[src/rtl/fetch_unit.sv]
// fetch_unit: instruction fetch FSM with one outstanding request and a 1-entry skid buffer.
// Optional performance counters are enabled by defining FETCH_PERF_EN.
module fetch_unit #(
    parameter logic [31:0] RESET_PC = 32'h0000_0000
) (
    input  logic        clk,
    input  logic        rst,
    input  logic        stall,
    input  logic        redirect,
    input  logic [31:0] redirect_pc,
    output logic        im_req,
    output logic [31:0] im_addr,
    input  logic        im_gnt,
    input  logic        im_rvalid,
    input  logic [31:0] im_rdata,
    output logic [31:0] F_PC,
    output logic [31:0] F_instruction,
    output logic        F_valid
`ifdef FETCH_PERF_EN
    ,
    output logic [31:0] perf_fetch_cnt,
    output logic [31:0] perf_drop_cnt
`endif
);
    typedef enum logic [1:0] {IDLE, REQ, WAIT, DROP} state_t;

    state_t      state_q, state_d;
    logic [31:0] next_pc_q, next_pc_d, req_pc_q, req_pc_d;
    logic [31:0] f_pc_q, f_pc_d, f_instr_q, f_instr_d;
    logic        f_valid_q, f_valid_d;
    logic [31:0] skid_pc_q, skid_pc_d, skid_instr_q, skid_instr_d;
    logic        skid_valid_q, skid_valid_d;
    logic        grant, rsp_ok, rsp_drop, consume;

    assign im_req        = (state_q == REQ) && !skid_valid_q;
    assign im_addr       = next_pc_q;
    assign grant         = im_req && im_gnt;
    assign rsp_ok        = (state_q == WAIT) && im_rvalid && !redirect;
    assign rsp_drop      = im_rvalid && (((state_q == WAIT) && redirect) || (state_q == DROP));
    assign consume       = f_valid_q && !stall;
    assign F_PC          = f_pc_q;
    assign F_instruction = f_instr_q;
    assign F_valid       = f_valid_q;

    always_comb begin
        state_d      = state_q;
        f_pc_d       = f_pc_q;
        f_instr_d    = f_instr_q;
        f_valid_d    = f_valid_q;
        skid_pc_d    = skid_pc_q;
        skid_instr_d = skid_instr_q;
        skid_valid_d = skid_valid_q;
        req_pc_d     = grant ? next_pc_q : req_pc_q;
        next_pc_d    = redirect ? (redirect_pc & 32'hFFFF_FFFC) : grant ? next_pc_q + 32'd4 : next_pc_q;
        case (state_q)
            IDLE: state_d = REQ;
            REQ:  state_d = grant ? (redirect ? DROP : WAIT) : REQ;
            WAIT: state_d = im_rvalid ? REQ : (redirect ? DROP : WAIT);
            DROP: state_d = im_rvalid ? REQ : DROP;
        endcase
        // A response landing while F_* is held goes to the skid buffer; no new request is issued until it drains.
        if (redirect) begin
            f_valid_d    = 1'b0;
            f_instr_d    = 32'h0;
            skid_valid_d = 1'b0;
        end else if (consume) begin
            if (skid_valid_q) begin
                f_pc_d       = skid_pc_q;
                f_instr_d    = skid_instr_q;
                skid_valid_d = 1'b0;
            end else if (rsp_ok) begin
                f_pc_d    = req_pc_q;
                f_instr_d = im_rdata;
            end else begin
                f_valid_d = 1'b0;
                f_instr_d = 32'h0;
            end
        end else if (!f_valid_q) begin
            if (rsp_ok) begin
                f_pc_d    = req_pc_q;
                f_instr_d = im_rdata;
                f_valid_d = 1'b1;
            end
        end else if (rsp_ok) begin
            skid_pc_d    = req_pc_q;
            skid_instr_d = im_rdata;
            skid_valid_d = 1'b1;
        end
    end

    always_ff @(posedge clk or posedge rst) begin
        if (rst) begin
            state_q      <= IDLE;
            next_pc_q    <= RESET_PC;
            req_pc_q     <= 32'h0;
            f_pc_q       <= 32'h0;
            f_instr_q    <= 32'h0;
            f_valid_q    <= 1'b0;
            skid_pc_q    <= 32'h0;
            skid_instr_q <= 32'h0;
            skid_valid_q <= 1'b0;
        end else begin
            state_q      <= state_d;
            next_pc_q    <= next_pc_d;
            req_pc_q     <= req_pc_d;
            f_pc_q       <= f_pc_d;
            f_instr_q    <= f_instr_d;
            f_valid_q    <= f_valid_d;
            skid_pc_q    <= skid_pc_d;
            skid_instr_q <= skid_instr_d;
            skid_valid_q <= skid_valid_d;
        end
    end

`ifdef FETCH_PERF_EN
    always_ff @(posedge clk or posedge rst) begin
        if (rst) begin
            perf_fetch_cnt <= 32'h0;
            perf_drop_cnt  <= 32'h0;
        end else begin
            perf_fetch_cnt <= perf_fetch_cnt + {31'h0, rsp_ok};
            perf_drop_cnt  <= perf_drop_cnt + {31'h0, rsp_drop};
        end
    end
`endif
endmodule

[config.mk]
export PLATFORM = ihp-sg13g2
export DESIGN_NAME = fetch_unit
export DESIGN_NICKNAME = d
export VERILOG_FILES = /design/src/rtl/fetch_unit.sv
export SDC_FILE = /design/constraint.sdc
export NUM_CORES = 1
export LEC_CHECK = 0
export ABC_CLOCK_PERIOD_IN_PS = 9000
export BUFFER_PORTS_ARGS = -buffer_cell sg13g2_buf_4
export CORE_MARGIN = 20
export CORE_UTILIZATION = 45
export CTS_CLUSTER_SIZE = 7
export DETAILED_ROUTE_END_ITERATION = 8
export PLACE_DENSITY_LB_ADDON = 0.08
export SLEW_MARGIN = 40
export SYNTH_ARGS = -nofsm -noshare
export SYNTH_HDL_FRONTEND = slang
export SYNTH_SLANG_ARGS = --single-unit
[constraint.sdc]
create_clock -name clk -period 9 [get_ports clk]
set_clock_uncertainty 0.2 [all_clocks]
set_input_delay 1.8 -clock clk [delete_from_list [all_inputs] [get_ports clk]]
set_output_delay 1.8 -clock clk [all_outputs]
set_load 0.1 [all_outputs]
[Yosys cells after proc, flatten, opt, wreduce, memory -nomap -nowiden]
Cells that the tools add are included.
Word-level totals
  output and inout bits: 98
  input port bits: 70
  bits in registers: 196
Operators by class
  bitwise logic cells: 2
  add/sub/neg operators: 1
  equality and inequality tests: 7
  reduce and logical (&&, ||, !) cells: 17
  multiplexer cells: 27
Operator list (number)
  $mux 32: 12
  $add 32x3->32 const B: 1
  $mux 1: 11
  $pmux 2 s4: 1
  $reduce_and 2->1: 4
  $mux 2: 3
  $ne 3x3->1 const B: 2
  $reduce_bool 3->1: 2
  $logic_and 1x1->1: 5
  $eq 2x2->1 const B: 2
  $reduce_and 4->1: 1
  $logic_not 1->1: 3
  $ne 3x2->1 const B: 1
  $eq 2x1->1 const B: 1
  $logic_not 2->1: 1
  $ne 2x1->1 const B: 1
  $not 1->1: 2
  $reduce_bool 2->1: 1

[Longest topological paths before layout]
Gate-level depths: netlist of run 1.
  depth in word-level cells: 7
  depth in mapped cells: 8
  depth with buffers taken out: 5

[Least setup slack after synthesis of run 1]
Ideal clock, no wire load.
  path type: in2reg
  from: input im_rvalid
  to: register skid_pc_q[18]
  buffers on the path: 3
  arrival: 2.673 ns
  library setup time: 0.122 ns
  path slack: 6.006 ns
  stages: 7
  data required time: 8.678 ns
  cells stage by stage: nand3b_1 > buf_1 > inv_1 > and4_1 > buf_2 > buf_1 > mux2_1
On the way
  word-level cells in the longest chain between the ends: 3
Ends and longest elaborated chain
  start: declaration: RTL line 14  | input logic im_rvalid,
  $logic_and 1x1->1 (2 in series): RTL line 38  | assign rsp_ok = (state_q == WAIT) && im_rvalid && !redirect;
  $reduce_and 4->1 (no source line)
  end signal: assignment: RTL line 109  | skid_pc_q <= skid_pc_d;
  end: declaration: RTL line 31  | logic [31:0] skid_pc_q, skid_pc_d, skid_instr_q, skid_instr_d;
No other way between the ends.
A chain may end at the register's enable or synchronous reset.

[Final worst setup path of run 1]
  from: input im_rvalid
  to: register f_instr_q[9] (netlist: F_instruction[9])
On the way
  word-level cells in the longest chain between the ends: 6
Ends and longest elaborated chain
  $logic_and 1x1->1 * (2 in series): RTL line 38
  $mux 32: RTL line 71  | end else if (rsp_ok) begin
  $mux 32: RTL line 67  | if (skid_valid_q) begin
  $mux 32: RTL line 66  | end else if (consume) begin
  $mux 32: RTL line 62  | if (redirect) begin
  end signal: assignment: RTL line 107  | f_instr_q <= f_instr_d;
  end: declaration: RTL line 29  | logic [31:0] f_pc_q, f_pc_d, f_instr_q, f_instr_d;
Mark *: on every way between the ends. The rest lies on a longest branch, timed or not.

==> out/summary.json, run 1 <==
{
  "outcome": {
    "outcome": "finished, violations left",
    "failed_checks": "fanout limit"
  },
  "layout": {
    "antenna_cells": 0,
    "layout.nets": 1015,
    "syn_to_final_growth_pct": 27.0,
    "final_util_pct": 59.0,
    "drive_above_1_share_pct": 23.1
  },
  "cts": {
    "cts_made_buffers": 49,
    "clkSlewWorstSetupHoldPaths_ns": 0.03,
    "ctsRootBufferMaster": "sg13g2_buf_8",
    "clk-insertion-delay-late_ns": 0.37,
    "post_cts_resize_count": 0,
    "post_cts.repair.setup_buffers": 0,
    "tritoncts": "done",
    "cts.htree.levels": 5,
    "cts_num_sinks": 190,
    "max-clock-path-buffers": 3,
    "cts-hold-fix-buffers": 0
  },
  "routing": {
    "wl_metal2_um": 14300,
    "routed_wire_length_per_instance_um": 29.8,
    "number_of_vias_in_the_routed_layout": 5909,
    "metal4_length_um": 159,
    "wirelength_um": 28200,
    "final_antenna_net_count": 0,
    "dr.pass1.iters": 4,
    "viasPerCell": 6.25,
    "dr.first_iter.drc_count": 236,
    "metal3RoutedLength_um": 13700,
    "drt_drc_violations_left": 0
  },
  "floorplanning": {
    "die_width_um": 223,
    "placeableCoreArea_um2": 32500,
    "design.portCount": 168,
    "nWellTaps": 0,
    "initial_core_util_pct": 46.4,
    "die_y_um": 223,
    "floorplan.rows": 47,
    "die_area_um2": 49800
  },
  "sta": {
    "fin_tns_setup_ns": 0,
    "timing.max_slew.rel_slack_pct": 85.8,
    "drv_fanout": 1,
    "tightest_slew_ns": 0.355,
    "min_period_over_period_pct": 38.7,
    "rsz0062_at_grt": "no",
    "finalSetupViolations": 0,
    "clock.fmax_ghz": 0.287,
    "period_needed_ns": 3.48,
    "timing_max_transition_violations_final": 0,
    "hold_viol": 0
  },
  "pwr": {
    "power.switching_fraction_pct": 25.9,
    "net-switching-power_w": 0.000699,
    "power.density_nw_per_um2": 141,
    "sequentialPowerShare_pct": 51.3,
    "maximum_resistive_drop_on_vdd_uv": 1480,
    "internal_power_w": 0.00200,
    "pwr-share-clk_pct": 29.0,
    "comb_power_share_pct": 19.7,
    "cellLeakagePower_nw": 992
  },
  "worst_hold_path": {
    "whs_path_depth": 1,
    "timing.hold.worst.start": "F_PC[1]",
    "whs_endpoint": "F_PC[1]",
    "worstHoldPathType": "reg -> reg"
  },
  "placement": {
    "buffer_ports.inserted": 163,
    "post-dp-hpwl_um": 22100,
    "place_congestion": 0.553
  },
  "setup_path": {
    "r2r.worst_path.cells": 9,
    "timing.critical_path.slowest_stage_cell": "sg13g2_a221oi_1",
    "timing.rr.end": "F_instruction[9]",
    "worst_setup_path_start_kind": "input port",
    "timing.critical_path.required_ns": 9.05,
    "crit_path_max_fanout": 8,
    "cp-end-kind": "flop",
    "critical_path.n_buffers_inverters": 7,
    "critPathKind": "in -> reg",
    "worstPathCellList": "buf_4 -> nand3b_1 -> a221oi_1 -> buf_1 -> buf_1 -> buf_1 -> buf_1 -> buf_1 -> a22oi_1 -> inv_1",
    "critPathMaxStageDelay_ns": 0.35,
    "critical-path-top-cell-by-count": "sg13g2_buf_1",
    "regToRegStartpoint": "state_q[0]",
    "critical_path_at_ns": 3.53,
    "cpLargestDelayFamily": "buffers and inverters",
    "regToRegSetupSlack_ns": 6.80
  },
  "yosys": {
    "synth_largest_type_area_fraction_pct": 61.7,
    "synth_sequential_area_ratio_pct": 61.7,
    "synth.yosys.warnings": 1,
    "synth_most_common_cell": "sg13g2_dfrbpq_1",
    "postSynthCellCount": 695,
    "total_of_flip_flops_plus_latches_after_synthesis": 190,
    "netlist.top_cell.by_area": "sg13g2_dfrbpq_1",
    "synth.cell_area_um2": 15100,
    "leading_cell_types_by_count_after_synthesis": "190 x sg13g2_dfrbpq_1, 124 x sg13g2_mux2_1, 62 x sg13g2_a22oi_1",
    "yosys.cell_types.count": 28,
    "yosys_most_used_dff": "sg13g2_dfrbpq_1",
    "syn-mean-instance-area_um2": 21.7,
    "synth.top_cells.by_area": "sg13g2_dfrbpq_1 62%, sg13g2_mux2_1 15%, sg13g2_a22oi_1 4.5%"
  },
  "grt": {
    "grt_pass1_wl_um": 43000,
    "grt_pass1_vias": 6348,
    "antenna_violations_before_repair": 0,
    "grt_max_degree": 17,
    "global_route.usage.total_pct": 7.49,
    "overflow": 0
  },
  "flow_run": {
    "cap_viol_max_count": 0
  }
}
-- metal layers --
| metal | vias up | part of all wire, % | global-route usage [%] |
|---|---|---|---|
| Metal5 | - | 0 | 0 |
| Metal4 | 0 | 0.56 | 0 |
| Metal3 | 46 | 49 | 13.1 |
| Metal2 | 2773 | 51 | 17.3 |
| Metal1 | 3090 | - | - |
-- worst max path at each step --
stage / from / end / slack (ns) / cells after the start
5_1_grt: im_rvalid / F_instruction[8] / 5.33 / 10
6_report: im_rvalid / F_instruction[9] / 5.52 / 10
2_1_floorplan: rst / F_PC[0] / 3.57 / 1
4_1_cts: im_rvalid / F_instruction[8] / 5.51 / 10
3_3_place_gp: im_rvalid / F_instruction[8] / 5.20 / 10
3_5_place_dp: im_rvalid / F_instruction[8] / 5.12 / 10
-- state kept, by name (all words and copies together), names as in the netlist --
name and flops:
F_instruction 32, F_valid 1, state_q 2, skid_instr_q 32, F_PC 32, skid_pc_q 30, im_addr 30, skid_valid_q 1
req_pc_q 30
-- cells in the final DEF, fill, tap and decap left out --
cell / netlist / final
sg13g2_a21oi_1: 32 / 32
sg13g2_a221oi_1: 1 / 1
sg13g2_a22oi_1: 62 / 62
sg13g2_and2_1: 5 / 5
sg13g2_and3_1: 2 / 2
sg13g2_and4_1: 2 / 2
sg13g2_buf_1: 39 / 88
sg13g2_buf_16: 0 / 16
sg13g2_buf_4: 0 / 163
sg13g2_buf_8: 3 / 33
sg13g2_dfrbpq_1: 190 / 190
sg13g2_inv_1: 41 / 43
sg13g2_mux2_1: 124 / 124
sg13g2_nand2_1: 38 / 38
sg13g2_nand2b_1: 1 / 1
sg13g2_nand2b_2: 2 / 2
sg13g2_nand3_1: 9 / 9
sg13g2_nand3b_1: 1 / 1
sg13g2_nand4_1: 19 / 19
sg13g2_nor2_1: 36 / 36
sg13g2_nor2_2: 1 / 1
sg13g2_nor2b_1: 3 / 3
sg13g2_nor3_1: 6 / 6
sg13g2_nor3_2: 1 / 1
sg13g2_nor4_2: 2 / 2
sg13g2_o21ai_1: 33 / 33
sg13g2_tielo: 1 / 2
sg13g2_xnor2_1: 9 / 9
sg13g2_xor2_1: 21 / 21
-- logic make-up after synthesis --
| logic type | synth area share, % |
|---|---|
| buf+inv | 4.49 |
| mux | 14.9 |
| simple gates | 7.48 |
| other cells | 0.0481 |
| flops | 61.7 |
| xor+xnor | 2.89 |
| compound gates | 8.47 |
-- area by class of cell --
type                            count  area, um2
Fill cell                        1587      13300
Multi-Input combinational cell    410       5090
Clock buffer                       49       1500
Inverter                           41        223
Clock inverter                      2       10.9
Timing Repair Buffer              251       3000
Tie cell                            2       14.5
Sequential cell                   190       9310
-- power by group through the flow --
stage	Clock, W	Combinational (W)	Sequential, W
finish	0.000782	0.000532	0.00138
global route	0.000823	0.000556	0.00140
CTS	0.000791	0.000538	0.00139
detailed placement	0	0.000536	0.00140
global placement	0	0.000533	0.00139
floorplan	0	0.000104	0.00166
-- stage by stage --
stage / total power (W) / std cells / worst slack (ns) / hold slack (ns) / instance area, um2
detailed placement: 0.00193 / 894 / 5.12 / 0.0701 / 17600
global placement: 0.00193 / 894 / 5.20 / 0.0726 / 17600
floorplan: 0.00176 / 696 / 3.57 / 0.0868 / 15100
finish: 0.00270 / 945 / 5.52 / 0.0744 / 19200
CTS: 0.00272 / 945 / 5.51 / 0.0778 / 19200
global route: 0.00278 / 945 / 5.33 / 0.0971 / 19200
(Power assumes the default switching activity.)
==> inputs of run 2 (changes only) <==
- ABC_AREA: unset -> 1
- ABC_CLOCK_PERIOD_IN_PS: 9000 -> 3400
- clock period: 9 -> 3.4 ns (I/O delays scaled with it)
==> out/summary.json, run 2 <==
{
  "setup_path": {
    "timing.critical_path.slowest_stage_cell": {"value": "sg13g2_nand4_1", "change": "was sg13g2_a221oi_1"},
    "critical_path_at": {"value": 3.06, "unit": "ns", "change": "was 3.53 ns"},
    "critical-path-top-cell-by-count": {"value": "sg13g2_nor3_2", "change": "was sg13g2_buf_1"},
    "critPathKind": {"value": "reg -> reg", "change": "was in -> reg"},
    "worstPathCellList": {"value": "nand3_1 -> nor3_2 -> nand4_1 -> nor3_2 -> nand4_1 -> nor3_2 -> nand4_1 -> nor3_2 -> nand4_1 -> nor3_2 -> nand3_1 -> nand2_1 -> nand3_1 -> nand2_1", "change": "was buf_4 -> nand3b_1 -> a221oi_1 -> buf_1 -> buf_1 -> buf_1 -> buf_1 -> buf_1 -> a22oi_1 -> inv_1"},
    "critPathMaxStageDelay": {"value": 0.28, "unit": "ns", "change": "was 0.35 ns"},
    "worst_setup_path_start_kind": {"value": "flop", "change": "was input port"},
    "regToRegStartpoint": {"value": "im_addr[3]", "change": "was state_q[0]"},
    "crit_path_max_fanout": {"value": 6, "change": "was 8"},
    "cp-end-kind": {"value": "flop", "change": "unchanged"},
    "crit_start": {"value": "im_addr[3]", "change": "was im_rvalid"},
    "timing.critical_path.required": {"value": 3.45, "unit": "ns", "change": "was 9.05 ns"}
  },
  "yosys": {
    "yosys_most_used_dff": {"value": "sg13g2_dfrbpq_1", "change": "unchanged"},
    "total_of_flip_flops_plus_latches_after_synthesis": {"value": 190, "change": "unchanged"},
    "synth.top_cells.by_area": {"value": "sg13g2_dfrbpq_1 60%, sg13g2_o21ai_1 8.1%, sg13g2_nand2_1 5.9%", "change": "was sg13g2_dfrbpq_1 62%, sg13g2_mux2_1 15%, sg13g2_a22oi_1 4.5%"},
    "postSynthCellCount": {"value": 933, "change": "was 695"},
    "leading_cell_types_by_count_after_synthesis": {"value": "190 x sg13g2_dfrbpq_1, 140 x sg13g2_o21ai_1, 130 x sg13g2_inv_1", "change": "was 190 x sg13g2_dfrbpq_1, 124 x sg13g2_mux2_1, 62 x sg13g2_a22oi_1"},
    "synth.yosys.warnings": {"value": 1, "change": "unchanged"},
    "yosys.cell_types.count": {"value": 23, "change": "was 28"},
    "synth_largest_type_area_fraction": {"value": 59.6, "unit": "%", "change": "was 61.7%"},
    "netlist.top_cell.by_area": {"value": "sg13g2_dfrbpq_1", "change": "unchanged"},
    "synth_sequential_area_ratio": {"value": 59.6, "unit": "%", "change": "was 61.7%"},
    "synth_most_common_cell": {"value": "sg13g2_dfrbpq_1", "change": "unchanged"},
    "syn-mean-instance-area": {"value": 16.8, "unit": "um2", "change": "was 21.7 um2"},
    "synth.cell_area": {"value": 15600, "unit": "um2", "change": "was 15100 um2"}
  },
  "worst_hold_path": {
    "timing.hold.worst.start": {"value": "F_PC[1]", "change": "unchanged"},
    "worstHoldPathType": {"value": "reg -> reg", "change": "unchanged"}
  },
  "routing": {
    "viasPerCell": {"value": 5.57, "change": "was 6.25"},
    "drt_drc_violations_left": {"value": 0, "change": "unchanged"},
    "dr.first_iter.drc_count": {"value": 174, "change": "was 236"},
    "wirelength": {"value": 29000, "unit": "um", "change": "was 28200 um"},
    "final_antenna_net_count": {"value": 0, "change": "unchanged"},
    "dr.pass1.iters": {"value": 4, "change": "unchanged"},
    "routed_wire_length_per_instance": {"value": 24.1, "unit": "um", "change": "was 29.8 um"},
    "number_of_vias_in_the_routed_layout": {"value": 6685, "change": "was 5909"}
  },
  "layout": {
    "final_design_area_no_fill": {"value": 19900, "unit": "um2", "change": "was 19200 um2"},
    "fillerInstances": {"value": 1787, "change": "was 1587"},
    "layout.cells.most_common": {"value": "sg13g2_dfrbpq_1", "change": "unchanged"},
    "multi_input_area": {"value": 5160, "unit": "um2", "change": "was 5090 um2"},
    "drive_above_1_share": {"value": 18.6, "unit": "%", "change": "was 23.1%"},
    "layout.cells.most_common_list": {"value": "190 x sg13g2_dfrbpq_1, 164 x sg13g2_buf_4, 140 x sg13g2_o21ai_1", "change": "was 190 x sg13g2_dfrbpq_1, 163 x sg13g2_buf_4, 124 x sg13g2_mux2_1"},
    "regArea": {"value": 9310, "unit": "um2", "change": "unchanged"},
    "antenna_cells": {"value": 0, "change": "unchanged"},
    "syn_to_final_growth": {"value": 27.3, "unit": "%", "change": "was 27.0%"},
    "layout.nets": {"value": 1270, "change": "was 1015"}
  },
  "floorplanning": {
    "die_area": {"value": 51200, "unit": "um2", "change": "was 49800 um2"},
    "initial_core_util": {"value": 46.4, "unit": "%", "change": "about the same"},
    "die_y": {"value": 226, "unit": "um", "change": "was 223 um"},
    "floorplan.rows": {"value": 48, "change": "was 47"},
    "nWellTaps": {"value": 0, "change": "unchanged"},
    "design.portCount": {"value": 168, "change": "unchanged"},
    "placeableCoreArea": {"value": 33700, "unit": "um2", "change": "was 32500 um2"},
    "die_width": {"value": 226, "unit": "um", "change": "was 223 um"}
  },
  "sta": {
    "timing.max_slew.rel_slack": {"value": 84.7, "unit": "%", "change": "was 85.8%"},
    "min_period_over_period_pct": 88.6,
    "timing_max_transition_violations_final": {"value": 0, "change": "unchanged"},
    "fin_tns_setup": {"value": 0, "unit": "ns", "change": "unchanged"},
    "hold_viol": {"value": 0, "change": "unchanged"},
    "clock.fmax_ghz": 0.332,
    "finalSetupViolations": {"value": 0, "change": "unchanged"},
    "rsz0062_at_grt": {"value": "no", "change": "unchanged"},
    "tightest_slew": {"value": 0.383, "unit": "ns", "change": "was 0.355 ns"},
    "period_needed_ns": 3.01,
    "drv_fanout": {"value": 1, "change": "unchanged"}
  },
  "pwr": {
    "cellLeakagePower": {"value": 1010, "unit": "nW", "change": "was 992 nW"},
    "maximum_resistive_drop_on_vdd": {"value": 4460, "unit": "uV", "change": "was 1480 uV"},
    "power.density": {"value": 300, "unit": "nW/um2", "change": "was 141 nW/um2"}
  },
  "flow_run": {
    "cap_viol_max_count": {"value": 0, "change": "unchanged"}
  },
  "placement": {
    "post-dp-hpwl": {"value": 22900, "unit": "um", "change": "was 22100 um"},
    "place_congestion": {"value": 0.540, "change": "was 0.553"},
    "place_area": {"value": 18400, "unit": "um2", "change": "was 17600 um2"},
    "buffer_ports.inserted": {"value": 163, "change": "unchanged"}
  },
  "cts": {
    "post_cts_resize_count": {"value": 0, "change": "unchanged"},
    "cts.htree.levels": {"value": 5, "change": "unchanged"},
    "clk-insertion-delay-late": {"value": 0.37, "unit": "ns", "change": "about the same"},
    "post_cts.repair.setup_buffers": {"value": 0, "change": "unchanged"},
    "cts_num_sinks": {"value": 190, "change": "unchanged"},
    "max-clock-path-buffers": {"value": 3, "change": "unchanged"},
    "tritoncts": {"value": "done", "change": "unchanged"},
    "cts-hold-fix-buffers": {"value": 0, "change": "unchanged"},
    "clkSlewWorstSetupHoldPaths": {"value": 0.03, "unit": "ns", "change": "about the same"},
    "cts_made_buffers": {"value": 49, "change": "unchanged"},
    "ctsRootBufferMaster": {"value": "sg13g2_buf_8", "change": "unchanged"}
  },
  "outcome": {
    "outcome": {"value": "finished, violations left", "change": "unchanged"},
    "failed_checks": {"value": "fanout limit", "change": "unchanged"}
  },
  "grt": {
    "grt_pass1_vias": {"value": 7273, "change": "was 6348"},
    "overflow": {"value": 0, "change": "unchanged"},
    "grt_pass1_wl": {"value": 45600, "unit": "um", "change": "was 43000 um"},
    "antenna_violations_before_repair": {"value": 0, "change": "unchanged"},
    "global_route.usage.total": {"value": 7.61, "unit": "%", "change": "was 7.49%"},
    "grt_max_degree": {"value": 17, "change": "unchanged"}
  }
}
==> run 2: path summary, 6_finish.rpt <==
| path | cells past startpoint | end | slack (ns) |
|---|---|---|---|
| worst max-delay path | 14 | im_addr[31] | 0.39 |
| worst min-delay path | 1 | F_PC[1] | 0.07 |
| worst max register to register | 14 | im_addr[31] | 0.39 |
| worst min register to register | 1 | F_PC[1] | 0.07 |
| max in group asynchronous | 6 | F_instruction[8] | 1.80 |
| min in group asynchronous | 2 | F_instruction[10] | 0.39 |
==> run 2: metrics by stage <==
step                util [%]  hold WS [ns]  worst slack (ns)  power, W  std cells
floorplan                  -        0.0688             0.285   0.00373        934
CTS                     59.0        0.0788             0.397   0.00602       1200
global placement        54.5        0.0698             0.517   0.00393       1149
finish                  59.0        0.0745             0.388   0.00597       1200
global route            59.0        0.0919            0.0684   0.00617       1200
detailed placement      54.5        0.0710             0.419   0.00394       1149
==> run 2: final cells by class <==
type,count,share of cell area (%)
Clock inverter,2,0.0547
Clock buffer,49,7.56
Timing Repair Buffer,275,16.0
Inverter,130,3.56
Sequential cell,190,46.8
Tie cell,2,0.0729
Multi-Input combinational cell,552,25.9
==> run 2: layer usage <==
metal	share of wire (%)	up-vias	track usage (%)	wire, um
Metal2	48	2940	16.6	13900
Metal3	52	21	14.1	15000
Metal5	0	-	0	0
Metal1	-	3724	-	-
Metal4	0.21	0	0	62
==> run 2: worst max-delay path, delay by kind of cell (launching register included) <==
family,cells,cell delay (ns)
and+or+nand+nor,14,2.45
DFF,1,0.24
==> run 2: kinds of logic (layout without fill, tap and decap cells) <==
group	after synthesis	after routing	share of synthesized area (%)
muxes	37	37	4.31
other	1	2	0.0464
xor gates and xnor gates	11	11	1.02
AOI/OAI and AO/OA	239	239	14.2
buffers and inverters	190	456	7.36
DFF	190	190	59.6
and+or+nand+nor	265	265	13.5
==> run 2: where the power goes <==
part / switching (W) / total, W / internal, W
clock: 0.000663 / 0.00206 / 0.00140
sequential: 0.000108 / 0.00329 / 0.00319
combinational: 0.000413 / 0.000616 / 0.000203
==> inputs of run 3 (changes only) <==
--- a/config.mk
+++ b/config.mk
@@ -14,4 +14,5 @@
 export DETAILED_ROUTE_END_ITERATION = 8
 export PLACE_DENSITY_LB_ADDON = 0.08
+export SETUP_SLACK_MARGIN = 0.4
 export SLEW_MARGIN = 40
 export SYNTH_ARGS = -nofsm -noshare
==> constraint.sdc (replaced) <==
create_clock -name clk -period 3.4 [get_ports clk]
set_clock_uncertainty 0.2 [all_clocks]
set_input_delay 1.02 -clock clk [delete_from_list [all_inputs] [get_ports clk]]
set_output_delay 1.02 -clock clk [all_outputs]
set_load 0.1 [all_outputs]
==> out/summary.json, run 3 (synthesized netlist as in run 2, its figures left out) <==
{
  "layout": {
    "fillerInstances": {"value": 1793, "change": "was 1787"},
    "layout.nets": {"value": 1285, "change": "was 1270"},
    "layout.cells.most_common": {"value": "sg13g2_dfrbpq_1", "change": "unchanged"},
    "final_util": {"value": 59.4, "unit": "%", "change": "was 59.0%"},
    "layout.cells.most_common_list": {"value": "187 x sg13g2_dfrbpq_1, 164 x sg13g2_buf_4, 140 x sg13g2_o21ai_1", "change": "was 190 x sg13g2_dfrbpq_1, 164 x sg13g2_buf_4, 140 x sg13g2_o21ai_1"},
    "syn_to_final_growth": {"value": 28.2, "unit": "%", "change": "was 27.3%"},
    "final_design_area_no_fill": {"value": 20000, "unit": "um2", "change": "was 19900 um2"},
    "antenna_cells": {"value": 0, "change": "unchanged"},
    "drive_above_1_share": {"value": 18.6, "unit": "%", "change": "about the same"}
  },
  "pwr": {
    "power.density": {"value": 299, "unit": "nW/um2", "change": "was 300 nW/um2"},
    "report.power.total": {"value": 0.00599, "unit": "W", "change": "was 0.00597 W"},
    "internal_power": {"value": 0.00479, "unit": "W", "change": "about the same"},
    "cellLeakagePower": {"value": 999, "unit": "nW", "change": "was 1010 nW"},
    "sequentialPowerShare": {"value": 55.0, "unit": "%", "change": "was 55.2%"},
    "power.switching_fraction": {"value": 20.0, "unit": "%", "change": "was 19.8%"},
    "maximum_resistive_drop_on_vdd": {"value": 4690, "unit": "uV", "change": "was 4460 uV"},
    "pwr-share-clk": {"value": 34.7, "unit": "%", "change": "was 34.5%"},
    "comb_power_share": {"value": 10.3, "unit": "%", "change": "about the same"},
    "net-switching-power": {"value": 0.00120, "unit": "W", "change": "was 0.00118 W"}
  },
  "setup_path": {
    "critical_path.n_buffers_inverters": {"value": 2, "change": "was 0"},
    "timing.critical_path.required": {"value": 3.45, "unit": "ns", "change": "about the same"},
    "critical-path-top-cell-by-count": {"value": "sg13g2_nor3_2", "change": "unchanged"},
    "worstPathCellList": {"value": "nand3_1 -> nor3_2 -> nand4_1 -> nor3_2 -> nand4_1 -> nor3_2 -> nand4_1 -> buf_2 -> nor3_2 -> nand4_1 -> buf_2 -> nor3_2 -> nand3_1 -> nand2_1 -> nand3_1 -> nand2_1", "change": "was nand3_1 -> nor3_2 -> nand4_1 -> nor3_2 -> nand4_1 -> nor3_2 -> nand4_1 -> nor3_2 -> nand4_1 -> nor3_2 -> nand3_1 -> nand2_1 -> nand3_1 -> nand2_1"},
    "crit_path_max_fanout": {"value": 6, "change": "unchanged"},
    "cp-end-kind": {"value": "flop", "change": "unchanged"},
    "timing.critical_path.slowest_stage_cell": {"value": "sg13g2_nand4_1", "change": "unchanged"},
    "timing.rr.end": {"value": "im_addr[31]", "change": "unchanged"},
    "critPathKind": {"value": "reg -> reg", "change": "unchanged"},
    "critical_path_at": {"value": 2.83, "unit": "ns", "change": "was 3.06 ns"},
    "critPathMaxStageDelay": {"value": 0.27, "unit": "ns", "change": "was 0.28 ns"},
    "regToRegStartpoint": {"value": "im_addr[3]", "change": "unchanged"},
    "cpLargestDelayFamily": {"value": "simple AND/OR/NAND/NOR gates", "change": "unchanged"},
    "crit_start": {"value": "im_addr[3]", "change": "unchanged"},
    "worst_setup_path_start_kind": {"value": "flop", "change": "unchanged"},
    "regToRegSetupSlack": {"value": 0.62, "unit": "ns", "change": "was 0.39 ns"},
    "r2r.worst_path.cells": {"value": 16, "change": "was 14"}
  },
  "outcome": {
    "failed_checks": {"value": "fanout limit", "change": "unchanged"},
    "outcome": {"value": "finished, violations left", "change": "unchanged"}
  },
  "routing": {
    "wirelength": {"value": 29200, "unit": "um", "change": "was 29000 um"},
    "final_antenna_net_count": {"value": 0, "change": "unchanged"},
    "dr.first_iter.drc_count": {"value": 212, "change": "was 174"},
    "dr.pass1.iters": {"value": 4, "change": "unchanged"},
    "viasPerCell": {"value": 5.58, "change": "was 5.57"},
    "drt_drc_violations_left": {"value": 0, "change": "unchanged"},
    "number_of_vias_in_the_routed_layout": {"value": 6793, "change": "was 6685"},
    "routed_wire_length_per_instance": {"value": 24.0, "unit": "um", "change": "was 24.1 um"}
  },
  "grt": {
    "grt_pass1_vias": {"value": 7301, "change": "was 7273"},
    "global_route.usage.total": {"value": 7.58, "unit": "%", "change": "was 7.61%"},
    "overflow": {"value": 0, "change": "unchanged"},
    "antenna_violations_before_repair": {"value": 0, "change": "unchanged"},
    "grt_pass1_wl": {"value": 45600, "unit": "um", "change": "about the same"},
    "grt_max_degree": {"value": 17, "change": "unchanged"}
  },
  "cts": {
    "cts-hold-fix-buffers": {"value": 0, "change": "unchanged"},
    "max-clock-path-buffers": {"value": 3, "change": "unchanged"},
    "cts_num_sinks": {"value": 190, "change": "unchanged"},
    "tritoncts": {"value": "done", "change": "unchanged"},
    "cts_made_buffers": {"value": 49, "change": "unchanged"},
    "ctsRootBufferMaster": {"value": "sg13g2_buf_8", "change": "unchanged"},
    "clkSlewWorstSetupHoldPaths": {"value": 0.03, "unit": "ns", "change": "about the same"},
    "clk-insertion-delay-late": {"value": 0.37, "unit": "ns", "change": "about the same"},
    "cts.htree.levels": {"value": 5, "change": "unchanged"},
    "post_cts_resize_count": {"value": 0, "change": "unchanged"}
  },
  "floorplanning": {
    "die_area": {"value": 51200, "unit": "um2", "change": "unchanged"},
    "floorplan.rows": {"value": 48, "change": "unchanged"},
    "initial_core_util": {"value": 46.4, "unit": "%", "change": "unchanged"},
    "die_width": {"value": 226, "unit": "um", "change": "unchanged"},
    "nWellTaps": {"value": 0, "change": "unchanged"},
    "die_y": {"value": 226, "unit": "um", "change": "unchanged"},
    "design.portCount": {"value": 168, "change": "unchanged"},
    "placeableCoreArea": {"value": 33700, "unit": "um2", "change": "unchanged"}
  },
  "worst_hold_path": {
    "timing.hold.worst.start": {"value": "F_PC[1]", "change": "unchanged"},
    "whs_endpoint": {"value": "F_PC[1]", "change": "unchanged"},
    "worstHoldPathType": {"value": "reg -> reg", "change": "unchanged"},
    "whs_path_depth": {"value": 1, "change": "unchanged"}
  },
  "placement": {
    "place_congestion": {"value": 0.538, "change": "was 0.540"},
    "buffer_ports.inserted": {"value": 163, "change": "unchanged"},
    "place_ws": {"value": 0.474, "unit": "ns", "change": "was 0.419 ns"},
    "post-dp-hpwl": {"value": 22900, "unit": "um", "change": "about the same"},
    "place_area": {"value": 18400, "unit": "um2", "change": "about the same"}
  },
  "sta": {
    "finalSetupViolations": {"value": 0, "change": "unchanged"},
    "timing.max_slew.rel_slack": {"value": 82.5, "unit": "%", "change": "was 84.7%"},
    "hold_viol": {"value": 0, "change": "unchanged"},
    "timing_max_transition_violations_final": {"value": 0, "change": "unchanged"},
    "clock.fmax": {"value": 0.360, "unit": "GHz", "change": "was 0.332 GHz"},
    "rsz0062_at_grt": {"value": "no", "change": "unchanged"},
    "fin_tns_setup": {"value": 0, "unit": "ns", "change": "unchanged"},
    "min_period_over_period": {"value": 81.8, "unit": "%", "change": "was 88.6%"},
    "period_needed": {"value": 2.78, "unit": "ns", "change": "was 3.01 ns"},
    "worst_slack": {"value": 0.620, "unit": "ns", "change": "was 0.388 ns"},
    "drv_fanout": {"value": 1, "change": "unchanged"},
    "tightest_slew": {"value": 0.440, "unit": "ns", "change": "was 0.383 ns"}
  },
  "flow_run": {
    "cap_viol_max_count": {"value": 0, "change": "unchanged"}
  }
}
-- run 3: metal layers --
| metal | share of wire (%) | wire [um] | vias to the layer above | global-route usage, % |
|---|---|---|---|---|
| Metal5 | 0 | 0 | - | 0 |
| Metal4 | 0.94 | 276 | 0 | 0 |
| Metal3 | 51 | 14800 | 36 | 13.9 |
| Metal2 | 48 | 14100 | 2993 | 16.6 |
| Metal1 | - | - | 3764 | - |
-- run 3: per-stage QoR --
stage               instances  hold WS [ns]
global route             1217        0.0904
CTS                      1205        0.0800
floorplan                 934        0.0688
detailed placement       1152        0.0711
global placement         1152        0.0690
finish                   1217        0.0753
-- run 3: worst register-to-register path: cells and delay by family (launching register included) --
family	cells	stage delay [ns]
buffers and inverters	2	0.22
flip-flops	1	0.22
AND/OR/NAND/NOR	14	2.04
-- run 3: worst max-delay path by stage --
| stage | endpoint | slack [ns] | depth (start not counted) |
|---|---|---|---|
| 2_1_floorplan | im_addr[31] | 0.40 | 14 |
| 3_3_place_gp | im_addr[31] | 0.53 | 14 |
| 3_5_place_dp | im_addr[31] | 0.47 | 14 |
| 4_1_cts | im_addr[31] | 0.45 | 14 |
| 5_1_grt | im_addr[31] | 0.38 | 16 |
| 6_report | im_addr[31] | 0.62 | 16 |
-- run 3: timing repair --
item,4_1_cts,5_1_grt
setup buffers,0,12
endpoints found under the setup margin,0,8
endpoints found under the hold margin,0,0
-- run 3: layout make-up --
type                    instances  area (um2)  share of cell area (%)
clock buffers                  51        1520                    7.58
clock inverters                 2        10.9                  0.0543
inverters                     130         713                    3.56
multi-input cells             552        5160                    25.8
flip-flops and latches        190        9310                    46.5
tie cells                       2        14.5                  0.0725
repair buffers                290        3300                    16.5
-- run 3: power groups by stage --
stage | logic, W | clock network [W] | registers (W)
detailed placement | 0.000618 | 0 | 0.00332
floorplan | 0.000225 | 0 | 0.00349
global route | 0.000661 | 0.00221 | 0.00332
global placement | 0.000614 | 0 | 0.00332
CTS | 0.000620 | 0.00211 | 0.00330
finish | 0.000615 | 0.00208 | 0.00330
